$ cat src/rtl/ahb2apb_pkg.sv
// ahb2apb_pkg: AHB transfer/response encodings and APB sequencer states
package ahb2apb_pkg;
  localparam logic [1:0] HTRANS_IDLE   = 2'b00;
  localparam logic [1:0] HTRANS_BUSY   = 2'b01;
  localparam logic [1:0] HTRANS_NONSEQ = 2'b10;
  localparam logic [1:0] HTRANS_SEQ    = 2'b11;
  localparam logic HRESP_OKAY  = 1'b0;
  localparam logic HRESP_ERROR = 1'b1;
  typedef enum logic [1:0] {APB_IDLE, APB_SETUP, APB_ACCESS} apb_state_t;
endpackage

$ cat src/rtl/ahb2apb_wbuf.sv
// ahb2apb_wbuf: posted-write FIFO of {address, data, slave index}
module ahb2apb_wbuf #(
  parameter int AW = 32,
  parameter int DW = 32,
  parameter int IW = 3,
  parameter int DEPTH = 4
) (
  input  logic          HCLK,
  input  logic          HRESET,
  input  logic          push,
  input  logic          pop,
  input  logic [AW-1:0] push_addr,
  input  logic [DW-1:0] push_data,
  input  logic [IW-1:0] push_idx,
  output logic [AW-1:0] head_addr,
  output logic [DW-1:0] head_data,
  output logic [IW-1:0] head_idx,
  output logic          full,
  output logic          empty,
  output logic          last
);
  localparam int PW = $clog2(DEPTH);
  logic [AW-1:0] addr_q [DEPTH];
  logic [DW-1:0] data_q [DEPTH];
  logic [IW-1:0] idx_q [DEPTH];
  logic [PW-1:0] wr_ptr, rd_ptr;
  logic [PW:0] count;
  logic do_push, do_pop;
  assign do_push = push & !full;
  assign do_pop = pop & !empty;
  assign full = count == (PW+1)'(DEPTH);
  assign empty = count == '0;
  assign last = count == (PW+1)'(1);
  assign head_addr = addr_q[rd_ptr];
  assign head_data = data_q[rd_ptr];
  assign head_idx = idx_q[rd_ptr];
  always_ff @(posedge HCLK) begin
    if (do_push) begin
      addr_q[wr_ptr] <= push_addr;
      data_q[wr_ptr] <= push_data;
      idx_q[wr_ptr] <= push_idx;
    end
  end
  always_ff @(posedge HCLK or posedge HRESET) begin
    if (HRESET) begin
      wr_ptr <= '0;
      rd_ptr <= '0;
      count <= '0;
    end else begin
      wr_ptr <= wr_ptr + PW'(do_push);
      rd_ptr <= rd_ptr + PW'(do_pop);
      count <= count + (PW+1)'(do_push) - (PW+1)'(do_pop);
    end
  end
endmodule

$ cat src/rtl/ahb2apb_posted_bridge.sv
// ahb2apb_posted_bridge: AHB-to-APB bridge with posted writes and in-order reads
module ahb2apb_posted_bridge
  import ahb2apb_pkg::*;
#(
  parameter int NO_OF_SLAVES = 8,
  parameter int ADDR_WIDTH = 32,
  parameter int DATA_WIDTH = 32,
  parameter int REGION_BITS = 8,
  parameter int WBUF_DEPTH = 4
) (
  input  logic                               HCLK,
  input  logic                               HRESET,
  input  logic                               HSEL,
  input  logic [ADDR_WIDTH-1:0]              HADDR,
  input  logic [1:0]                         HTRANS,
  input  logic                               HWRITE,
  input  logic [DATA_WIDTH-1:0]              HWDATA,
  input  logic                               HREADY,
  output logic                               HREADYOUT,
  output logic                               HRESP,
  output logic [DATA_WIDTH-1:0]              HRDATA,
  output logic [NO_OF_SLAVES-1:0]            PSEL,
  output logic                               PENABLE,
  output logic [ADDR_WIDTH-1:0]              PADDR,
  output logic                               PWRITE,
  output logic [DATA_WIDTH-1:0]              PWDATA,
  input  logic [NO_OF_SLAVES*DATA_WIDTH-1:0] PRDATA,
  input  logic [NO_OF_SLAVES-1:0]            PREADY,
  input  logic [NO_OF_SLAVES-1:0]            PSLVERR,
  output logic                               WERR,
  input  logic                               WERR_CLR
);
  localparam int IW = NO_OF_SLAVES > 1 ? $clog2(NO_OF_SLAVES) : 1;
  localparam logic [ADDR_WIDTH:0] LIMIT = (ADDR_WIDTH+1)'(NO_OF_SLAVES) << REGION_BITS;
  apb_state_t state, state_n;
  logic cur_wr, cur_wr_n, wr_dp, rd_pend, err1, err2;
  logic full, empty, last, accept, dec_err, push, pop, done, rd_done, sel_ready, sel_err;
  logic [ADDR_WIDTH-1:0] dp_addr, head_addr;
  logic [DATA_WIDTH-1:0] head_data;
  logic [IW-1:0] dp_idx, head_idx, idx;
  assign accept = HSEL & HREADY & (HTRANS == HTRANS_NONSEQ || HTRANS == HTRANS_SEQ);
  assign dec_err = {1'b0, HADDR} >= LIMIT;
  assign push = wr_dp & !full;
  // reads only issue once the buffer has drained, so the head entry owns the bus while cur_wr is set
  assign idx = cur_wr ? head_idx : dp_idx;
  assign sel_ready = PREADY[idx];
  assign sel_err = PSLVERR[idx];
  assign done = (state == APB_ACCESS) & sel_ready;
  assign pop = done & cur_wr;
  assign rd_done = done & !cur_wr;
  assign HREADYOUT = !(err1 | rd_pend | (wr_dp & full));
  assign HRESP = (err1 | err2) ? HRESP_ERROR : HRESP_OKAY;
  assign PSEL = (state == APB_IDLE) ? '0 : NO_OF_SLAVES'(1) << idx;
  assign PENABLE = state == APB_ACCESS;
  assign PWRITE = (state != APB_IDLE) & cur_wr;
  assign PADDR = (state == APB_IDLE) ? '0 : cur_wr ? head_addr : dp_addr;
  assign PWDATA = PWRITE ? head_data : '0;
  ahb2apb_wbuf #(.AW(ADDR_WIDTH), .DW(DATA_WIDTH), .IW(IW), .DEPTH(WBUF_DEPTH)) u_wbuf (
    .HCLK(HCLK), .HRESET(HRESET), .push(push), .pop(pop),
    .push_addr(dp_addr), .push_data(HWDATA), .push_idx(dp_idx),
    .head_addr(head_addr), .head_data(head_data), .head_idx(head_idx),
    .full(full), .empty(empty), .last(last)
  );
  always_comb begin
    state_n = state;
    cur_wr_n = cur_wr;
    case (state)
      APB_IDLE: if (!empty || rd_pend) begin
        state_n = APB_SETUP;
        cur_wr_n = !empty;
      end
      APB_SETUP: state_n = APB_ACCESS;
      default: if (sel_ready) begin
        state_n = (cur_wr ? (!last || rd_pend) : !empty) ? APB_SETUP : APB_IDLE;
        cur_wr_n = !cur_wr || !last;
      end
    endcase
  end
  always_ff @(posedge HCLK or posedge HRESET) begin
    if (HRESET) begin
      state <= APB_IDLE;
      cur_wr <= 1'b0;
      wr_dp <= 1'b0;
      rd_pend <= 1'b0;
      err1 <= 1'b0;
      err2 <= 1'b0;
      dp_addr <= '0;
      dp_idx <= '0;
      HRDATA <= '0;
      WERR <= 1'b0;
    end else begin
      state <= state_n;
      cur_wr <= cur_wr_n;
      wr_dp <= HREADY ? accept & HWRITE & !dec_err : wr_dp & !push;
      rd_pend <= HREADY ? accept & !HWRITE & !dec_err : rd_pend & !rd_done;
      err1 <= (accept & dec_err) | (rd_done & sel_err);
      err2 <= err1;
      if (accept) begin
        dp_addr <= HADDR;
        dp_idx <= HADDR[REGION_BITS +: IW];
      end
      if (rd_done) HRDATA <= PRDATA[int'(idx)*DATA_WIDTH +: DATA_WIDTH];
      WERR <= (pop & sel_err) | (WERR & !WERR_CLR);
    end
  end
endmodule

$ cat config.mk
export PLATFORM = ihp-sg13g2
export DESIGN_NAME = ahb2apb_posted_bridge
export DESIGN_NICKNAME = d
export VERILOG_FILES = /design/src/rtl/ahb2apb_pkg.sv /design/src/rtl/ahb2apb_wbuf.sv /design/src/rtl/ahb2apb_posted_bridge.sv
export SDC_FILE = /design/constraint.sdc
export NUM_CORES = 1
export LEC_CHECK = 0
export BUFFER_PORTS_ARGS = -buffer_cell sg13g2_buf_4
export CAP_MARGIN = 15
export CELL_PAD_IN_SITES_DETAIL_PLACEMENT = 1
export CELL_PAD_IN_SITES_GLOBAL_PLACEMENT = 2
export CORE_ASPECT_RATIO = 0.5
export CORE_MARGIN = 20
export CORE_UTILIZATION = 36
export DETAILED_ROUTE_END_ITERATION = 12
export HOLD_SLACK_MARGIN = 0.02
export PLACE_DENSITY_LB_ADDON = 0.12
export SKIP_LAST_GASP = 1
export SLEW_MARGIN = 20
export SYNTH_ARGS = -nofsm -noshare
export SYNTH_HDL_FRONTEND = slang
export SYNTH_HIERARCHICAL = 1
export SYNTH_SLANG_ARGS = --single-unit
$ cat constraint.sdc
create_clock -name HCLK -period 2 [get_ports HCLK]
set_input_delay 0.2 -clock HCLK [delete_from_list [all_inputs] [get_ports HCLK]]
set_output_delay 0.2 -clock HCLK [all_outputs]
set_load 0.02 [all_outputs]
==> flow_summary.ini, run 1 <==
[sta]
final_max_slew_viol_count = 0
fmax_ghz = 0.527
finalSetupTns_ps = 0
fin_worst_skew_ps = 7.61
setup_viol = 0
fin_crit_ps = 1900
period_share_pct = 94.9
worst_slack_ps = 103
maxSlewHeadroom_pct = 83.3
hold_violations = 0
worstMarginPinSlew_ps = 419
fin_hold_ws_ps = 99.5
rsz0062_at_grt = true
drv_fanout = 0

[synth]
ys_ff_latch = 347
synthFlopType = dfrbpq_1
ys_seq_area_share_pct = 51.5
syn_inst = 1225
yosysUniqueCellTypes = 37
synth_area_sq_um = 33000
ys.warnings.count = 4
syn_area_per_cell_sq_um = 26.9

[critical_path]
worstSetupEndpointType = flip-flop
crit_path_end = u_wbuf/count[0]
critPathArrivalTime_ps = 2040
r2r_slack_ps = 100
worstPathMaxFanout = 6
crit_type = reg2reg
timing.rr.start = u_wbuf/rd_ptr[0]
cp-startpoint = u_wbuf/rd_ptr[0]
r2r_end = u_wbuf/count[0]
required_ps = 2140
worst-r2r-cell-count = 12
startpoint_type = flip-flop

[cells_and_area]
nets = 2408
instances_no_fill = 2067
drive_gt1_share_pct = 29.3
diodes = 0
fillers = 5300
area_growth_pct = 33.2
post-route-util_pct = 49.4

[grt]
grt_pass1_wl_microns = 126000
globalRoute.totalOverflow = 0
first_global_vias = 14797
track_usage_pct = 9.25
grt_max_degree = 9
grt_antenna_before_repair = 0

[detailed_routing]
wl_per_cell_microns = 41.9
ant_nets = 0
avgViaCountPerCell = 5.97
via_count = 12349
dr.pass1.iters = 4
route.metal3.wl_microns = 38900
dr_wl_metal4_microns = 838
drc = 0
routed_wirelength_microns = 86600
wirelength_metal2_microns = 46900
first_iter_violations = 396

[die]
fp.dieW_microns = 468
start_util_pct = 37.1
fp.dieArea_sq_um = 119000
core_area_sq_um = 88900
io_pins = 453
tap-cell-count = 0
rows = 55
fp.dieH_microns = 254

[clocking]
cts_buffers = 53
cts_root_buffer = buf_16
cts_buffer_depth = 3
path_clk_slew_ps = 20
cts_max_level = 3
cts_hold_buf = 0
cts_tree = built
cts_sinks = 347
clock_latency_ps = 280

[power]
power_density_nw_per_um2 = 556
cellLeakagePower_nw = 3030
ir_worst_vdd_mv = 10.2

[hold_path]
min_path_type = in2reg

[place]
placed_cells = 2002
numPortBuffers = 451
gp_congestion = 0.696
dp_hpwl_microns = 71300
post-place-ws_ps = -44.4

[run_status]
run_status = finished clean

[job]
drv_cap = 0
-- how the worst min path moves through the flow --
stage,from,to,slack (ps),cells past startpoint
floorplan,err1,err2,200,0
global placement,err1,err2,210,0
detailed placement,err1,err2,220,0
CTS,HADDR[22],dp_addr[22],50,2
global route,HADDR[10],dp_addr[10],60,2
finish,HREADY,wr_dp,100,2
-- registers in the layout (all words and copies together) (netlist names), 2 cells and up --
name	cells
state	2
dp_addr	32
u_wbuf/wr_ptr	2
u_wbuf/addr_q	128
u_wbuf/idx_q	12
u_wbuf/data_q	128
HRDATA	32
u_wbuf/rd_ptr	2
u_wbuf/count	3
-- cells in the mapped netlist (6+ instances only) --
library cell  count  area (sq um)
nand2_1          75           544
or2_1             6          54.4
mux2_1          360          6530
buf_1            31           225
nor2_1           16           116
a21oi_1          39           354
nand3_1          11          99.8
buf_2            19           172
mux4_1          132          5030
nor3_1            6          54.4
dfrbpq_1        347         17000
buf_4            13           189
mux2_2            7           140
buf_8            27           637
nand2b_1         10          90.7
and2_1           37           336
nor2b_1           8          72.6
inv_1            12          65.3
o21ai_1          13           118
buf_16           14           635
nand3b_1          6          76.2
-- timing repair --
action                     CTS  global route
pin swaps                    0             2
gates resized for setup     16             9
setup endpoints to repair   43            36
setup buffers                1             6
-- metrics by stage --
step / power [mW] / cell area [sq um]
2_1_floorplan: 15.5 / 34900
6_report: 24.5 / 43900
5_1_grt: 25.4 / 43900
3_3_place_gp: 18.1 / 41200
4_1_cts: 24.6 / 43900
3_5_place_dp: 18.2 / 41200
-- layout make-up --
class | count | area [sq um] | share of cell area [%]
flip-flops and latches | 347 | 17000 | 38.7
multi-input cells | 759 | 14000 | 32.0
repair buffers | 621 | 8240 | 18.8
clock buffers | 58 | 2630 | 5.99
tie cells | 268 | 1950 | 4.43
inverters | 14 | 85.3 | 0.194
-- where the power goes --
| group | switching, mW | total [mW] | internal [mW] |
|---|---|---|---|
| logic | 3.19 | 7.55 | 4.36 |
| clock network | 2.15 | 6.37 | 4.21 |
| registers | 0.371 | 10.5 | 10.2 |
| total | 5.72 | 24.5 | 18.7 |
-- worst max-delay path: stages, from the launching register on --
cell	delay, ps
dfrbpq_2	230
mux4_1	310
buf_1	110
buf_1	70
buf_1	80
nand3b_1	120
o21ai_1	150
nand4_1	210
inv_2	110
buf_1	110
nand3_1	90
o21ai_1	70
a221oi_1	100
-- layer usage --
metal   up-vias  track usage [%]  part of all wire [%]
Metal1     6387                -                     -
Metal3       95             15.4                    45
Metal5        -                0                     0
Metal4        0            0.119                  0.97
Metal2     5867             22.2                    54
-- placed cells by master (no fill, tap or decap), drive strengths merged --
cell	Yosys	routed
nor3	7	7
nor4	5	5
and4	1	1
tiehi	1	268
nand4	3	3
a221oi	3	3
or2	6	6
and2	37	37
nand2b	11	11
buf	104	679
xnor2	4	4
inv	14	14
mux4	132	132
dfrbpq	347	347
a21oi	39	39
a22oi	5	5
nor2b	8	8
nand3b	6	6
nand2	76	76
or4	2	2
a21o	5	5
nand3	11	11
nor2	18	18
mux2	367	367
o21ai	13	13
-- cells by family (layout without fill, tap and decap cells) --
logic type	Yosys count	count (layout)	synth area share, %
multiplexers	499	499	35.5
flip-flops	347	347	51.5
other	1	268	0.0220
AND/OR/NAND/NOR	191	191	5.00
buffers and inverters	118	693	5.88
AO/OA/AOI/OAI	65	65	1.92
XOR/XNOR	4	4	0.176
No activity file was read; power rests on OpenSTA's default activity.
==> inputs of run 2 (changes only) <==
--- a/config.mk
+++ b/config.mk
@@ -5,14 +5,14 @@
 export SDC_FILE = /design/constraint.sdc
 export NUM_CORES = 1
 export LEC_CHECK = 0
-export BUFFER_PORTS_ARGS = -buffer_cell sg13g2_buf_4
 export CAP_MARGIN = 15
-export CELL_PAD_IN_SITES_DETAIL_PLACEMENT = 1
+export CELL_PAD_IN_SITES_DETAIL_PLACEMENT = 2
 export CELL_PAD_IN_SITES_GLOBAL_PLACEMENT = 2
 export CORE_ASPECT_RATIO = 0.5
-export CORE_MARGIN = 20
-export CORE_UTILIZATION = 36
+export CORE_MARGIN = 24
+export CORE_UTILIZATION = 41
 export DETAILED_ROUTE_END_ITERATION = 12
+export DONT_BUFFER_PORTS = 1
 export HOLD_SLACK_MARGIN = 0.02
 export PLACE_DENSITY_LB_ADDON = 0.12
 export SKIP_LAST_GASP = 1
==> run 2 against run 1 <==
Compared with the run above:
- combinational power is 19% lower
- critical path type unchanged
- flip-flop and latch count unchanged
- first-iteration DRC count grew 28%
- final area fell by 11%
- core utilization is 0.13 points higher
- largest cell class unchanged
==> flow_summary.ini, run 2 (synthesized netlist as in run 1, its figures left out) <==
[run_status]
run_status = finished clean

[die]
start_util_pct = 41.9
fp.dieH_microns = 249
rows = 52
fp.dieW_microns = 449
fp.dieArea_sq_um = 112000
core_area_sq_um = 78800
tap-cell-count = 0
io_pins = 453

[detailed_routing]
routed_wirelength_microns = 78500
via_count = 11325
first_iter_violations = 505
dr.pass1.iters = 4
wl_per_cell_microns = 44.9
ant_nets = 0
avgViaCountPerCell = 6.48
drc = 0

[grt]
grt_antenna_before_repair = 0
grt_pass1_wl_microns = 113000
grt_max_degree = 9
track_usage_pct = 8.86
globalRoute.totalOverflow = 0
first_global_vias = 12906

[cells_and_area]
area_growth_pct = 18.3
layout_common_cells = mux2_1, dfrbpq_1, tiehi
fillers = 4422
reg_top3 = u_wbuf/addr_q x128, u_wbuf/data_q x128
layout_commonest_cell = mux2_1
drive_gt1_share_pct = 9.10
nets = 2089
diodes = 0

[clocking]
path_clk_slew_ps = 30
cts_buffers = 53
clock_latency_ps = 280
cts_tree = built
cts_root_buffer = buf_16
cts_max_level = 3
cts_sinks = 347
cts_buffer_depth = 3

[sta]
final_max_slew_viol_count = 0
period_share_pct = 93.9
maxSlewHeadroom_pct = 84.7
finalSetupTns_ps = 0
hold_violations = 0
fmax_ghz = 0.532
fin_hold_ws_ps = 61.1
rsz0062_at_grt = true
fin_crit_ps = 1880
drv_fanout = 0
fin_worst_skew_ps = 8.32
worstMarginPinSlew_ps = 384
setup_viol = 0

[critical_path]
r2r_slack_ps = 120
worstPathMaxFanout = 6
slowest_stage = mux4_1
worstSetupEndpointType = flip-flop
crit_chain = mux4_1, buf_2, mux2_1, a221oi_1, or2_1, o21ai_1, nand4_1, inv_2, buf_2, nand3_1, o21ai_1, a221oi_1
slowest_delay_ps = 280
r2r_end = u_wbuf/count[0]
required_ps = 2140
startpoint_type = flip-flop
timing.rr.start = u_wbuf/rd_ptr[0]
critPathArrivalTime_ps = 2020
crit_type = reg2reg
worst-r2r-cell-count = 12

[hold_path]
holdPathStages = 1
holdCritStartpoint = HADDR[0]
min_path_type = in2reg
hold_end = dp_addr[0]

[power]
cellLeakagePower_nw = 2750
p_total_mw = 23.3
power_density_nw_per_um2 = 597
ir_worst_vdd_mv = 8.54

[place]
gp_congestion = 0.708
dp_hpwl_microns = 61500
numPortBuffers = 0

[job]
drv_cap = 0
==> run 2: layout make-up <==
class | instances | area (sq um) | area share, %
flip-flops and latches | 347 | 17000 | 43.6
multi-input cells | 759 | 14100 | 36.0
repair buffers | 302 | 3320 | 8.50
clock buffers | 58 | 2630 | 6.74
tie cells | 268 | 1950 | 4.98
inverters | 14 | 85.3 | 0.218
==> run 2: metal layers <==
metal	GRT usage, %	wire length [microns]
Metal2	22.5	44700
Metal3	13.6	32900
Metal4	0.208	882
Metal5	0	0
==> run 2: power by group <==
group	internal [mW]	total, mW	switching, mW
clock	4.21	6.37	2.16
sequential	10.2	10.8	0.669
combinational	3.48	6.10	2.61
==> run 2: how the worst max path moves through the flow <==
stage | endpoint | cells past startpoint | slack, ps | startpoint
final | u_wbuf/count[0] | 12 | 120 | u_wbuf/rd_ptr[0]
after global routing | PADDR[16] | 7 | -20 | cur_wr
after CTS | PADDR[25] | 7 | 10 | cur_wr
after detailed placement | HRDATA[12] | 10 | -150 | u_wbuf/rd_ptr[0]
after global placement | PADDR[24] | 7 | -40 | u_wbuf/rd_ptr[0]
after floorplan | u_wbuf/count[0] | 14 | 170 | u_wbuf/rd_ptr[0]
==> run 2: critical path, delay by kind of cell, from the launching register on <==
kind / cells / cell delay (ps)
buffers and inverters: 3 / 340
AOI/OAI and AO/OA: 4 / 290
muxes: 2 / 420
and+or+nand+nor: 3 / 460
DFF: 1 / 230
==> run 2: metrics by stage <==
step | cell area, sq um | utilization, % | setup slack [ps] | instances
finish | 39000 | 49.6 | 122 | 1748
global route | 39000 | 49.6 | -20.9 | 1748
CTS | 38600 | 49.0 | 14.4 | 1721
detailed placement | 34900 | 44.3 | -147 | 1598
global placement | 34900 | 44.3 | -38.6 | 1597
floorplan | 34900 | - | 166 | 1492
==> run 2: what timing repair did <==
action / CTS / global route
hold endpoints to repair: 102 / 51
setup buffers: 3 / 6
endpoints found under the setup margin: 65 / 59
pin swaps: 0 / 1
gates resized for setup: 14 / 12
hold buffers: 62 / 21
==> inputs of run 3 (changes only) <==
==> constraint.sdc (replaced) <==
create_clock -name HCLK -period 2 [get_ports HCLK]
set_input_delay 0.2 -clock HCLK [delete_from_list [all_inputs] [get_ports HCLK]]
set_output_delay 0.2 -clock HCLK [all_outputs]
set_load 0.005 [all_outputs]
==> run 3 against run 2 <==
Compared with the run above:
- sequential power about the same
- hold slack about the same
- core utilization shrank 0.48 points
- critical path type unchanged
- critical endpoint is now HRDATA[31]
- largest cell class unchanged
==> flow_summary.ini, run 3 (synthesized netlist as in run 1, its figures left out) <==
[run_status]
run_status = finished clean

[cells_and_area]
area_growth_pct = 17.2
nets = 2052
reg_top3 = u_wbuf/addr_q x128, u_wbuf/data_q x128
diodes = 0
drive_gt1_share_pct = 7.66
post-route-util_pct = 49.1
layout_commonest_cell = mux2_1
layout_common_cells = mux2_1, dfrbpq_1, tiehi
fillers = 4460
instances_no_fill = 1711

[clocking]
cts_buffers = 53
clock_latency_ps = 290
cts_tree = built
cts_buffer_depth = 3
path_clk_slew_ps = 30
cts_sinks = 347
cts_root_buffer = buf_16
cts_max_level = 3

[detailed_routing]
dr.pass1.iters = 4
first_iter_violations = 438
dr_wl_metal4_microns = 467
via_count = 11148
wl_per_cell_microns = 45.8
drc = 0
avgViaCountPerCell = 6.52
routed_wirelength_microns = 78400
wirelength_metal2_microns = 44900
ant_nets = 0
route.metal3.wl_microns = 33000

[sta]
rsz0062_at_grt = true
hold_violations = 0
fin_worst_skew_ps = 12.6
fin_crit_ps = 1950
worst_slack_ps = 54.3
final_max_slew_viol_count = 0
worstMarginPinSlew_ps = 446
fin_hold_ws_ps = 60.9
setup_viol = 0
period_share_pct = 97.3
drv_fanout = 0
fmax_ghz = 0.514
maxSlewHeadroom_pct = 82.2

[hold_path]
min_path_type = in2reg
holdPathStages = 1
holdCritStartpoint = HADDR[8]
hold_end = dp_addr[8]

[power]
clkPwrFrac_pct = 28.1
p_sw_mw = 4.97
p_comb_share_pct = 25.0
switching_share_pct = 21.9
cellLeakagePower_nw = 2760
power_density_nw_per_um2 = 587
p_int_mw = 17.7
sequentialPowerShare_pct = 46.9
ir_worst_vdd_mv = 7.19
p_total_mw = 22.7

[critical_path]
startpoint_type = flip-flop
critPathArrivalTime_ps = 2100
timing.rr.start = u_wbuf/rd_ptr[0]
r2r_end = HRDATA[31]
worst-r2r-cell-count = 12
crit_type = reg2reg
worstSetupEndpointType = flip-flop
worstPathMaxFanout = 8
required_ps = 2150
r2r_slack_ps = 50

[place]
placed_cells = 1572
dp_hpwl_microns = 61900
gp_congestion = 0.708
post-place-ws_ps = 40.4
numPortBuffers = 0

[die]
fp.dieArea_sq_um = 112000
start_util_pct = 41.9
fp.dieW_microns = 449
core_area_sq_um = 78800
io_pins = 453
fp.dieH_microns = 249
rows = 52
tap-cell-count = 0

[grt]
track_usage_pct = 8.94
grt_max_degree = 9
first_global_vias = 12922
grt_antenna_before_repair = 0
grt_pass1_wl_microns = 114000
globalRoute.totalOverflow = 0

[job]
drv_cap = 0
-- run 3: repair_timing --
action,4_1_cts,5_1_grt
setup buffers,0,6
resized for setup,6,8
endpoints found under the setup margin,52,65
hold buffers,72,3
hold endpoints to repair,133,4
-- run 3: worst max-delay path by stage --
stage | slack (ps) | endpoint | start | depth (start not counted)
after floorplan | 170 | u_wbuf/count[0] | u_wbuf/rd_ptr[0] | 14
after global placement | 90 | u_wbuf/count[0] | u_wbuf/rd_ptr[0] | 11
after detailed placement | 40 | u_wbuf/count[1] | u_wbuf/rd_ptr[0] | 11
after CTS | 5 | PADDR[9] | u_wbuf/rd_ptr[0] | 5
after global routing | -50 | u_wbuf/count[1] | u_wbuf/rd_ptr[0] | 13
final | 50 | HRDATA[31] | u_wbuf/rd_ptr[0] | 12
-- run 3: power groups by stage --
| stage | Clock, mW | Sequential (mW) | Combinational (mW) |
|---|---|---|---|
| global route | 6.73 | 10.7 | 6.10 |
| floorplan | 0 | 10.4 | 4.58 |
| CTS | 6.47 | 10.7 | 5.75 |
| global placement | 0 | 10.7 | 5.54 |
| detailed placement | 0 | 10.7 | 5.64 |
| finish | 6.37 | 10.7 | 5.67 |
-- run 3: layout make-up --
type | count | area (sq um) | area share (%)
flip-flops and latches | 347 | 17000 | 44.0
multi-input cells | 759 | 14000 | 36.3
repair buffers | 265 | 2950 | 7.64
clock buffers | 58 | 2630 | 6.80
tie cells | 268 | 1950 | 5.03
inverters | 14 | 85.3 | 0.221
-- run 3: metal layers --
metal   global-route usage [%]  vias to the layer above  share of wire (%)
Metal1                       -                     5686                  -
Metal2                    22.8                     5382                 57
Metal3                    13.9                       78                 42
Metal4                       0                        2               0.60
Metal5                       0                        -             0.0077
-- run 3: worst max-delay path, stage by stage, from the launching register on --
cell      delay [ps]
dfrbpq_2         210
mux4_1           290
buf_1            110
buf_1             70
nand2_1           90
nand2_2           70
buf_8            100
buf_4            130
buf_8            110
buf_4            140
mux4_1           240
mux2_1           130
mux2_1           120
-- run 3: metrics by stage --
step / setup TNS (ps) / area [sq um]
2_1_floorplan: 0 / 34900
3_3_place_gp: 0 / 34700
3_5_place_dp: 0 / 34700
4_1_cts: 0 / 38500
5_1_grt: -470 / 38700
6_report: 0 / 38700
